File: src/rtl/check_pc.sv
// Instruction-memory address range checker for the Y86 SEQ fetch stage.
// Flags any byte address at or beyond MEM_BYTES. It also keeps a small error log:
// a sticky flag, a saturating fault count and the first faulting address.
module check_pc #(
  parameter int unsigned MEM_BYTES = 1024,
  parameter int unsigned ADDR_W    = 64,
  parameter int unsigned CNT_W     = 16
) (
  input  logic              clk,
  input  logic              rst_n,
  input  logic [ADDR_W-1:0] pc,
  input  logic              clr_err,
  output logic              addrerror,
  output logic              addrerror_q,
  output logic              err_sticky,
  output logic [CNT_W-1:0]  err_count,
  output logic [ADDR_W-1:0] err_addr
);

  localparam logic [ADDR_W-1:0] LastAddr = ADDR_W'(MEM_BYTES - 1);
  localparam logic [CNT_W-1:0]  CntMax   = '1;

  typedef enum logic [0:0] {StClean, StFaulted} state_e;

  state_e            state_q, state_d;
  logic              ae_q;
  logic [CNT_W-1:0]  count_q, count_d;
  logic [ADDR_W-1:0] addr_q, addr_d;

  // Pure unsigned compare; fetch samples it on the same edge as the memory read.
  assign addrerror = (pc > LastAddr);

  // State and log registers; synchronous active-low reset wipes all history.
  always_ff @(posedge clk) begin
    if (!rst_n) begin
      state_q <= StClean;
      ae_q    <= 1'b0;
      count_q <= '0;
      addr_q  <= '0;
    end else begin
      state_q <= state_d;
      ae_q    <= addrerror;
      count_q <= count_d;
      addr_q  <= addr_d;
    end
  end

  // Sticky-flag transitions: clear has priority over a same-cycle fault.
  always_comb begin
    state_d = state_q;
    if (clr_err) begin
      state_d = StClean;
    end else if (addrerror) begin
      state_d = StFaulted;
    end
  end

  // Log datapath: saturating count, address captured only on the first fault.
  always_comb begin
    count_d = count_q;
    addr_d  = addr_q;
    if (clr_err) begin
      count_d = '0;
      addr_d  = '0;
    end else if (addrerror) begin
      if (count_q != CntMax) begin
        count_d = count_q + CNT_W'(1);
      end
      if (state_q == StClean) begin
        addr_d = pc;
      end
    end
  end

  // Registered outputs decoded from state.
  always_comb begin
    err_sticky = 1'b0;
    unique case (state_q)
      StClean:   err_sticky = 1'b0;
      StFaulted: err_sticky = 1'b1;
      default:   err_sticky = 1'b0;
    endcase
    addrerror_q = ae_q;
    err_count   = count_q;
    err_addr    = addr_q;
  end

endmodule

File: config.mk
export PLATFORM = ihp-sg13g2
export DESIGN_NAME = check_pc
export DESIGN_NICKNAME = d
export VERILOG_FILES = /design/src/rtl/check_pc.sv
export SDC_FILE = /design/constraint.sdc
export NUM_CORES = 1
export LEC_CHECK = 0
export BUFFER_PORTS_ARGS = -buffer_cell sg13g2_buf_2
export CORE_ASPECT_RATIO = 0.5
export CORE_UTILIZATION = 41
export CTS_BUF_LIST = sg13g2_buf_8
export DETAILED_ROUTE_END_ITERATION = 10
export PLACE_DENSITY = 0.67
export SKIP_CTS_REPAIR_TIMING = 1
export SLEW_MARGIN = 20
export SYNTH_ARGS = -nofsm -noshare
export SYNTH_HDL_FRONTEND = slang
export SYNTH_SLANG_ARGS = --single-unit
File: constraint.sdc
create_clock -name clk -period 1.3 [get_ports clk]
set_input_delay 0.26 -clock clk [delete_from_list [all_inputs] [get_ports clk]]
set_output_delay 0.26 -clock clk [all_outputs]
set_load 0.02 [all_outputs]
==> flow_summary.json, run 1 <==
{
  "drc": 0,
  "numCtsBuffers": 17,
  "maxSlewViolCount": 0,
  "first_iter_violations": 232,
  "status": "finished, violations left",
  "slew_headroom_pct": 88.87,
  "dieArea_sq_um": 28500,
  "yosysWarnings": 1,
  "drive_gt1_share_pct": 26.97,
  "layout_setup_ws_ns": -0.1748,
  "crit_path_max_fanout": 3,
  "yosysUniqueCellTypes": 22,
  "finalSetupViolations": 82,
  "final_design_area_no_fill_sq_um": 10820,
  "rsz0062_at_grt": "true",
  "pwr-share-seq_pct": 62.4,
  "die_w_microns": 221.9,
  "gp_congestion": 0.4861,
  "antenna_found_initial": 0,
  "power_frac_clock_pct": 29.8,
  "cts_tree": "built",
  "fmax_mhz": 678.1,
  "setup_tns_ns": -10.14,
  "cts.htree.levels": 4,
  "internal-power_w": 0.004680,
  "num_rows": 24,
  "ys_ff_latch": 82,
  "ys_seq_area_share_pct": 56.11,
  "grt_pass1_wl_mm": 27.59,
  "cts.sinks": 82,
  "final_util_pct": 64.06,
  "drv_fanout": 1,
  "metal2_usage_pct": 22.98,
  "post-route-min-period_ns": 1.475,
  "io_pins": 150,
  "syn_area_sq_um": 7160,
  "violations": "max-fanout violations, negative setup slack",
  "instances_no_fill": 786,
  "layout.nets": 841,
  "via_per_inst": 5.413,
  "reg2reg_slack_ns": 0.04,
  "nFillCells": 860,
  "synth_area_leaders": "dfrbpq_1, nand3_1, a21oi_1",
  "syn_area_per_cell_sq_um": 17.01,
  "cts-root-buf": "buf_8",
  "io_buffers": 149,
  "cts_buffer_depth": 2,
  "drtAntennaViolNets": 0,
  "cp-end-kind": "primary output",
  "comb_power_share_pct": 7.8,
  "power_switching_w": 0.0009900,
  "clock_skew_ns": 0.004467,
  "required_ns": 1.04,
  "grt_use_total_pct": 8.436,
  "tightest_slew_ns": 0.2790,
  "placedCellCount": 750,
  "metal3_usage_pct": 12.05,
  "pre_cts_ws_ns": -0.3629,
  "coreArea_sq_um": 16900,
  "clock_latency_ns": 0.23,
  "clk_pin_slew_ns": 0.03,
  "worst-setup-path-type": "in2out",
  "grt.busiest_layer": "Metal2",
  "hold_path.class": "in2reg",
  "antenna_cells": 0,
  "fin_crit_sh_pct": 113.4,
  "taps": 0,
  "use_metal4_pct": 0.06410,
  "gr-total-overflow": 0,
  "vdd_drop_max_v": 0.005108,
  "grt_max_degree": 17,
  "vias": 4255,
  "synth_top_area_share_pct": 56.11,
  "dpl_cell_area_sq_um": 10030,
  "wl_per_cell_microns": 23.33,
  "area_growth_pct": 51.17,
  "die_h_microns": 128.4,
  "cp.arrival_ns": 1.21,
  "max_cap_violations": 0,
  "dp_hpwl_mm": 14.63,
  "ys.flop_type": "dfrbpq_1",
  "power.leakage_nw": 449.8,
  "synthCells": 421,
  "synth_top_area_cell": "dfrbpq_1",
  "finalHoldViolations": 0,
  "dr.pass1.iters": 4,
  "start_util_pct": 42.38,
  "drt-total-wl_mm": 18.34,
  "grt_pass1_vias": 4328,
  "swShare_pct": 17.46,
  "powerDensity_nw_per_um2": 524.0,
  "cp-start-kind": "input port"
}
==> final timing paths <==
path,cells past startpoint,from,endpoint
min reg2reg,2,err_addr[2]$_SDFFE_PP0P_,err_addr[2]$_SDFFE_PP0P_
min,2,rst_n,addrerror_q$_SDFF_PN0_
max,8,pc[14],addrerror
max reg2reg,6,err_count[5]$_SDFFE_PP0P_,err_count[9]$_SDFFE_PP0P_
==> logic make-up after synthesis <==
logic type	synth area share, %
and+or+nand+nor	18.91
AOI/OAI and AO/OA	17.49
DFF	56.11
buffers and inverters	4.359
muxes	3.041
other	0.1014
==> routing by layer <==
metal   wire, microns  up-vias
Metal5              0        -
Metal3           7040       82
Metal2          10910     1931
Metal1              -     2242
Metal4            393        0
==> synthesized netlist by cell type, drive strengths merged (2+ instances only) <==
master,instances
and2,15
a21oi,70
nor4,15
nand2,5
nand4,12
and3,2
nor3,2
buf,40
nor2,14
mux2,12
nand3,73
o21ai,68
inv,4
dfrbpq,82
==> flip-flops by register name (all words and copies together) (netlist names) <==
register / count
err_count: 16
err_addr: 64
addrerror_q: 1
state_q: 1
==> per-stage QoR <==
stage	total power (W)	hold WS [ns]
final	0.005671	0.1934
after global routing	0.005858	0.1746
after CTS	0.005695	0.1807
after detailed placement	0.003992	0.2961
after global placement	0.003986	0.2929
after floorplan	0.003750	0.3398
==> power by group through the flow <==
stage	sequential, W	clock (W)	combinational, W
2_1_floorplan	0.00361	0	0.000142
3_3_place_gp	0.00357	0	0.000419
3_5_place_dp	0.00357	0	0.000423
4_1_cts	0.00354	0.00173	0.000425
5_1_grt	0.00354	0.00183	0.000487
6_report	0.00354	0.00169	0.000442
==> layout by cell type (no fill, tap or decap) <==
cell and instances:
nor2b_1 1, nand4_1 12, nand3_1 73, or2_1 1, buf_16 3, or4_1 1
nor2_1 14, nor3_1 2, buf_8 30, and2_1 15, nand2b_1 1, nand2_1 5
tiehi 82, o21ai_1 68, dfrbpq_2 4, buf_2 159, buf_1 113, nand3b_1 1
nor4_2 10, dfrbpq_1 78, mux2_1 12, and4_1 1, a21oi_1 70, buf_4 5
inv_1 17, inv_4 1, and3_1 2, nor4_1 5
==> layout make-up <==
cell class / instances / area (sq um) / share of cell area [%]
flip-flops and latches: 82 / 4024 / 37.18
multi-input cells: 294 / 2921 / 26.99
repair buffers: 293 / 2778 / 25.67
tie cells: 82 / 595.1 / 5.499
clock buffers: 17 / 401.0 / 3.705
clock inverters: 14 / 76.20 / 0.7041
inverters: 4 / 27.22 / 0.2515
==> critical path: stages <==
cell and delay (ns):
buf_8 0.06, nor4_2 0.13, buf_2 0.11, nand4_1 0.16, nor4_2 0.27, inv_4 0.07, buf_8 0.09, buf_16 0.07
No activity file was read; power rests on OpenSTA's default activity.
==> run 2: changes to the inputs <==
--- a/config.mk
+++ b/config.mk
@@ -11,6 +11,7 @@
 export CTS_BUF_LIST = sg13g2_buf_8
 export DETAILED_ROUTE_END_ITERATION = 10
 export PLACE_DENSITY = 0.67
+export SETUP_SLACK_MARGIN = 0.05
 export SKIP_CTS_REPAIR_TIMING = 1
 export SLEW_MARGIN = 20
 export SYNTH_ARGS = -nofsm -noshare
==> run 2 against run 1 <==
  * Non-clock buffer count fell by 4
  * Utilization increased by 0.20 points
  * Sequential share of layout area decreased by 0.12 points
  * Global-route usage up 0.20 points
  * Clock power barely moved
  * Worst setup slack got worse by 0.026 ns
  * Die area stayed put
  * Register-to-register slack about the same
  * Critical path depth is 1 higher
  * Sequential power about the same
  * The flow still finishes with violations (max-fanout violations, negative setup slack)
  * Maximum frequency shrank 1.7%
==> flow_summary.json, run 2 (synthesis gave the netlist of run 1 again) <==
{
  "status": "finished, violations left",
  "violations": "max-fanout violations, negative setup slack",
  "comb_power_share_pct": 7.8,
  "placedCellCount": 748,
  "vdd_drop_max_v": 0.008106,
  "via_per_inst": 5.375,
  "cp-start-kind": "input port",
  "worstRegToRegCells": 6,
  "reg2reg_from": "err_count[5]$_SDFFE_PP0P_",
  "rr_endpoint": "err_count[5]$_SDFFE_PP0P_",
  "num_rows": 24,
  "cp_slowest_cell": "nor4_2",
  "cp.arrival_ns": 1.24,
  "hold_path.class": "in2reg",
  "required_ns": 1.04,
  "pre_cts_ws_ns": -0.3510,
  "cts.sinks": 82,
  "hold_path_startpoint": "rst_n",
  "die_h_microns": 128.4,
  "post-route-min-period_ns": 1.501,
  "tightest_slew_ns": 0.2323,
  "antenna_cells": 0,
  "pwr-share-seq_pct": 62.6,
  "power.leakage_nw": 446.4,
  "fmax_mhz": 666.4,
  "antenna_found_initial": 0,
  "min_path_cells": 2,
  "final_common_cell": "buf_2",
  "drv_fanout": 1,
  "dr.pass1.iters": 4,
  "crit_chain": "buf_2, nor4_2, buf_2, nand4_1, nor4_2, inv_2, buf_8, buf_16, buf_16",
  "grt_use_total_pct": 8.641,
  "dieArea_sq_um": 28500,
  "rsz0062_at_grt": "true",
  "powerDensity_nw_per_um2": 521.0,
  "wl_per_cell_microns": 23.83,
  "vias": 4203,
  "taps": 0,
  "grt_max_degree": 17,
  "start_util_pct": 42.38,
  "path_delay_family": "simple AND/OR/NAND/NOR gates",
  "die_w_microns": 221.9,
  "internal-power_w": 0.004679,
  "io_buffers": 149,
  "dp_hpwl_mm": 14.78,
  "final_design_area_no_fill_sq_um": 10860,
  "gr-total-overflow": 0,
  "cts_tree": "built",
  "crit_path_max_fanout": 3,
  "reg2reg_slack_ns": 0.05,
  "clock_latency_ns": 0.23,
  "numCtsBuffers": 17,
  "max_cap_violations": 0,
  "final_cell_mix": "buf_2, buf_1, tiehi, dfrbpq_1, nand3_1",
  "io_pins": 150,
  "finalHoldViolations": 0,
  "first_iter_violations": 220,
  "max_stage_delay_ns": 0.21,
  "drtAntennaViolNets": 0,
  "drt-total-wl_mm": 18.64,
  "cts.htree.levels": 4,
  "whs_endpoint": "addrerror_q$_SDFF_PN0_",
  "cts_buffer_depth": 2,
  "drive_gt1_share_pct": 28.26,
  "layout.nets": 837,
  "finalSetupViolations": 76,
  "cts-root-buf": "buf_8",
  "swShare_pct": 17.27,
  "coreArea_sq_um": 16900,
  "layout_setup_ws_ns": -0.2007,
  "instances_no_fill": 782,
  "gp_congestion": 0.4896,
  "power_frac_clock_pct": 29.7,
  "dpl_cell_area_sq_um": 10110,
  "largest_register_ffs": 64,
  "cp-end-kind": "primary output",
  "grt_pass1_wl_mm": 28.36,
  "maxSlewViolCount": 0,
  "area_growth_pct": 51.65,
  "clock_skew_ns": 0.003028,
  "worst-path-buf-inv": 6,
  "power_switching_w": 0.0009770,
  "clk_pin_slew_ns": 0.03,
  "slew_headroom_pct": 90.73,
  "drc": 0,
  "grt_pass1_vias": 4338,
  "worst-setup-path-type": "in2out",
  "fin_crit_sh_pct": 115.4
}
-- run 2: cell types whose count changed in the layout (fill, tap and decap cells not counted) --
cell / delta
buf_2: +2
buf_4: +4
nor3_1: -1
nor3_2: +1
buf_1: -11
inv_4: -1
nor4_2: +1
inv_2: +1
nor4_1: -1
buf_8: +1
-- run 2: how the worst max path moves through the flow --
stage / start / endpoint / slack, ns / cells past startpoint
2_1_floorplan: pc[42] / err_count[6]$_SDFFE_PP0P_ / -0.008 / 7
3_3_place_gp: pc[32] / err_addr[35]$_SDFFE_PP0P_ / -0.33 / 10
3_5_place_dp: pc[32] / err_addr[6]$_SDFFE_PP0P_ / -0.35 / 10
4_1_cts: pc[32] / addrerror / -0.31 / 9
5_1_grt: pc[11] / addrerror / -0.26 / 9
6_report: pc[11] / addrerror / -0.20 / 9
-- run 2: stage by stage --
step,setup TNS [ns],power [W],hold WS (ns),util (%)
floorplan,-0.02258,0.003750,0.3398,-
global placement,-22.30,0.003988,0.2900,59.84
detailed placement,-24.46,0.003994,0.2939,59.84
CTS,-6.869,0.005676,0.1823,62.66
global route,-11.66,0.005856,0.1720,64.26
finish,-6.417,0.005657,0.1917,64.26
-- run 2: cell type report --
class	instances	area, sq um
clock inverter	14	76.20
clock buffer	17	401.0
inverter	4	23.59
multi-input combinational	294	2939
sequential	82	4024
fill	882	6038
tie	82	595.1
timing repair buffer	289	2798
-- run 2: routing by layer --
metal / wire length [microns] / track usage, % / up-vias
Metal1: - / - / 2230
Metal2: 11030 / 23.29 / 1891
Metal3: 7211 / 12.53 / 80
Metal4: 386 / 0.08013 / 2
Metal5: 7 / 0 / -
-- run 2: power by group through the flow --
stage / combinational, W / sequential [W] / clock, W
3_3_place_gp: 0.000418 / 0.00357 / 0
4_1_cts: 0.000424 / 0.00354 / 0.00171
5_1_grt: 0.000489 / 0.00354 / 0.00182
6_report: 0.000440 / 0.00354 / 0.00168
3_5_place_dp: 0.000422 / 0.00357 / 0
2_1_floorplan: 0.000142 / 0.00361 / 0
==> run 3: changes to the inputs <==
--- a/config.mk
+++ b/config.mk
@@ -6,11 +6,12 @@
 export NUM_CORES = 1
 export LEC_CHECK = 0
 export BUFFER_PORTS_ARGS = -buffer_cell sg13g2_buf_2
+export CELL_PAD_IN_SITES_DETAIL_PLACEMENT = 0
+export CELL_PAD_IN_SITES_GLOBAL_PLACEMENT = 2
 export CORE_ASPECT_RATIO = 0.5
-export CORE_UTILIZATION = 41
-export CTS_BUF_LIST = sg13g2_buf_8
+export CORE_UTILIZATION = 29
 export DETAILED_ROUTE_END_ITERATION = 10
-export PLACE_DENSITY = 0.67
+export PLACE_DENSITY = 0.74
 export SETUP_SLACK_MARGIN = 0.05
 export SKIP_CTS_REPAIR_TIMING = 1
 export SLEW_MARGIN = 20
==> run 3 against run 2 <==
  * Final cell count rose by 0.90%
  * Global-route usage down 1.9 points
  * Count of clock-buffer cells in the layout increased by 1
  * Total power up 19%
  * Die area increased by 32%
  * Critical path type unchanged
  * Sequential share of layout area is 2.8 points lower
  * Non-clock buffer count rose by 6
  * Register-to-register slack hardly changed
  * Critical path depth decreased by 1
  * Cell area increased by 8.4%
  * The flow still finishes with violations (max-fanout violations, negative setup slack)
  * Sequential cell count unchanged
==> flow_summary.json, run 3 (synthesis gave the netlist of run 1 again) <==
{
  "status": "finished, violations left",
  "violations": "max-fanout violations, negative setup slack",
  "dp_hpwl_mm": 15.34,
  "fmax_mhz": 674.6,
  "rsz0062_at_grt": "true",
  "antenna_cells": 0,
  "cts.htree.levels": 4,
  "layout.nets": 843,
  "num_rows": 29,
  "gp_congestion": 0.4769,
  "drt-total-wl_mm": 19.52,
  "drive_gt1_share_pct": 29.91,
  "die_w_microns": 257.2,
  "grt_use_total_pct": 6.760,
  "reg2reg_from": "err_count[3]$_SDFFE_PP0P_",
  "grt_pass1_wl_mm": 29.53,
  "crit_start": "pc[44]",
  "crit_path_max_fanout": 5,
  "first_iter_violations": 230,
  "final_cell_mix": "buf_2, buf_1, tiehi, dfrbpq_1, nand3_1",
  "grt_pass1_vias": 4283,
  "grt_max_degree": 17,
  "coreArea_sq_um": 24310,
  "area_growth_pct": 64.34,
  "powerDensity_nw_per_um2": 574.4,
  "finalSetupViolations": 81,
  "antenna_found_initial": 0,
  "reg2reg_slack_ns": 0.05,
  "wl_per_cell_microns": 24.74,
  "cts_buffer_depth": 2,
  "worstRegToRegCells": 6,
  "cts.sinks": 82,
  "maxSlewViolCount": 0,
  "clock_latency_ns": 0.29,
  "drc": 0,
  "dr.pass1.iters": 4,
  "p_total_w": 0.006758,
  "slew_headroom_pct": 87.72,
  "drv_fanout": 1,
  "drtAntennaViolNets": 0,
  "hold_path_startpoint": "rst_n",
  "layout_setup_ws_ns": -0.1824,
  "nFillCells": 1455,
  "required_ns": 1.04,
  "vdd_drop_max_v": 0.009232,
  "start_util_pct": 29.45,
  "dieArea_sq_um": 37580,
  "taps": 0,
  "cp-start-kind": "input port",
  "cts_tree": "built",
  "tightest_slew_ns": 0.3079,
  "placedCellCount": 744,
  "power.leakage_nw": 866.8,
  "min_path_cells": 2,
  "cp-end-kind": "primary output",
  "cts-root-buf": "buf_8",
  "instances_no_fill": 789,
  "largest_register_ffs": 64,
  "cp.arrival_ns": 1.22,
  "via_per_inst": 5.213,
  "clock_skew_ns": 0.003373,
  "gr-total-overflow": 0,
  "fin_crit_sh_pct": 114.0,
  "post-route-min-period_ns": 1.482,
  "worst-setup-path-type": "in2out",
  "whs_endpoint": "addrerror_q$_SDFF_PN0_",
  "io_pins": 150,
  "final_common_cell": "buf_2",
  "max_cap_violations": 0,
  "hold_path.class": "in2reg",
  "clk_pin_slew_ns": 0.03,
  "io_buffers": 149,
  "finalHoldViolations": 0,
  "vias": 4113,
  "numCtsBuffers": 17,
  "rr_endpoint": "err_count[11]$_SDFFE_PP0P_",
  "die_h_microns": 146.1
}
## run 3: cell types whose count changed in the layout (fill, tap and decap cells not counted), moves of 2 or more
cell / previous run / this run
buf_16: 3 / 33
buf_8: 31 / 13
buf_1: 102 / 94
buf_4: 9 / 11
## run 3: layer usage
metal	GRT usage (%)	wire (microns)	share of wire, %	vias up
Metal5	0	0	0	-
Metal3	9.526	7284	37	31
Metal4	0.1043	161	0.82	0
Metal1	-	-	-	2238
Metal2	18.35	12070	62	1844
## run 3: final cells by class
cell class	count	area, sq um	share of cell area [%]
repair buffers	295	3358	28.54
tie cells	82	595.1	5.058
flip-flops and latches	82	4026	34.22
inverters	4	27.22	0.2313
multi-input cells	294	2927	24.87
clock inverters	14	76.20	0.6476
clock buffers	18	756.6	6.430
## run 3: critical path, cell delays in order
cell,delay (ns)
buf_16,0.06
nor4_2,0.15
buf_2,0.12
nand4_1,0.19
nor4_2,0.21
inv_4,0.08
buf_8,0.09
buf_16,0.07
## run 3: how the worst max path moves through the flow
stage / end / slack [ns] / depth (start not counted)
after floorplan: err_count[6]$_SDFFE_PP0P_ / -0.008 / 7
after global placement: err_addr[45]$_SDFFE_PP0P_ / -0.45 / 10
after detailed placement: err_addr[50]$_SDFFE_PP0P_ / -0.46 / 10
after CTS: addrerror / -0.42 / 8
after global routing: addrerror / -0.26 / 8
final: addrerror / -0.18 / 8
## run 3: power by group
| group | switching, W | internal [W] |
|---|---|---|
| registers | 0.0000294 | 0.00351 |
| logic | 0.000258 | 0.000204 |
| clock network | 0.000876 | 0.00188 |
| total | 0.00116 | 0.00559 |
## run 3: through the flow
stage | util, % | setup slack, ns | hold WS (ns) | cell area, sq um | setup TNS (ns)
final | 48.40 | -0.1824 | 0.1351 | 11770 | -7.660
after global routing | 48.40 | -0.2640 | 0.1204 | 11770 | -14.07
after CTS | 45.02 | -0.4170 | 0.1265 | 10940 | -10.08
after detailed placement | 41.60 | -0.4579 | 0.2923 | 10110 | -34.45
after global placement | 41.60 | -0.4456 | 0.2892 | 10110 | -33.05
after floorplan | - | -0.007506 | 0.3398 | 7898 | -0.02258
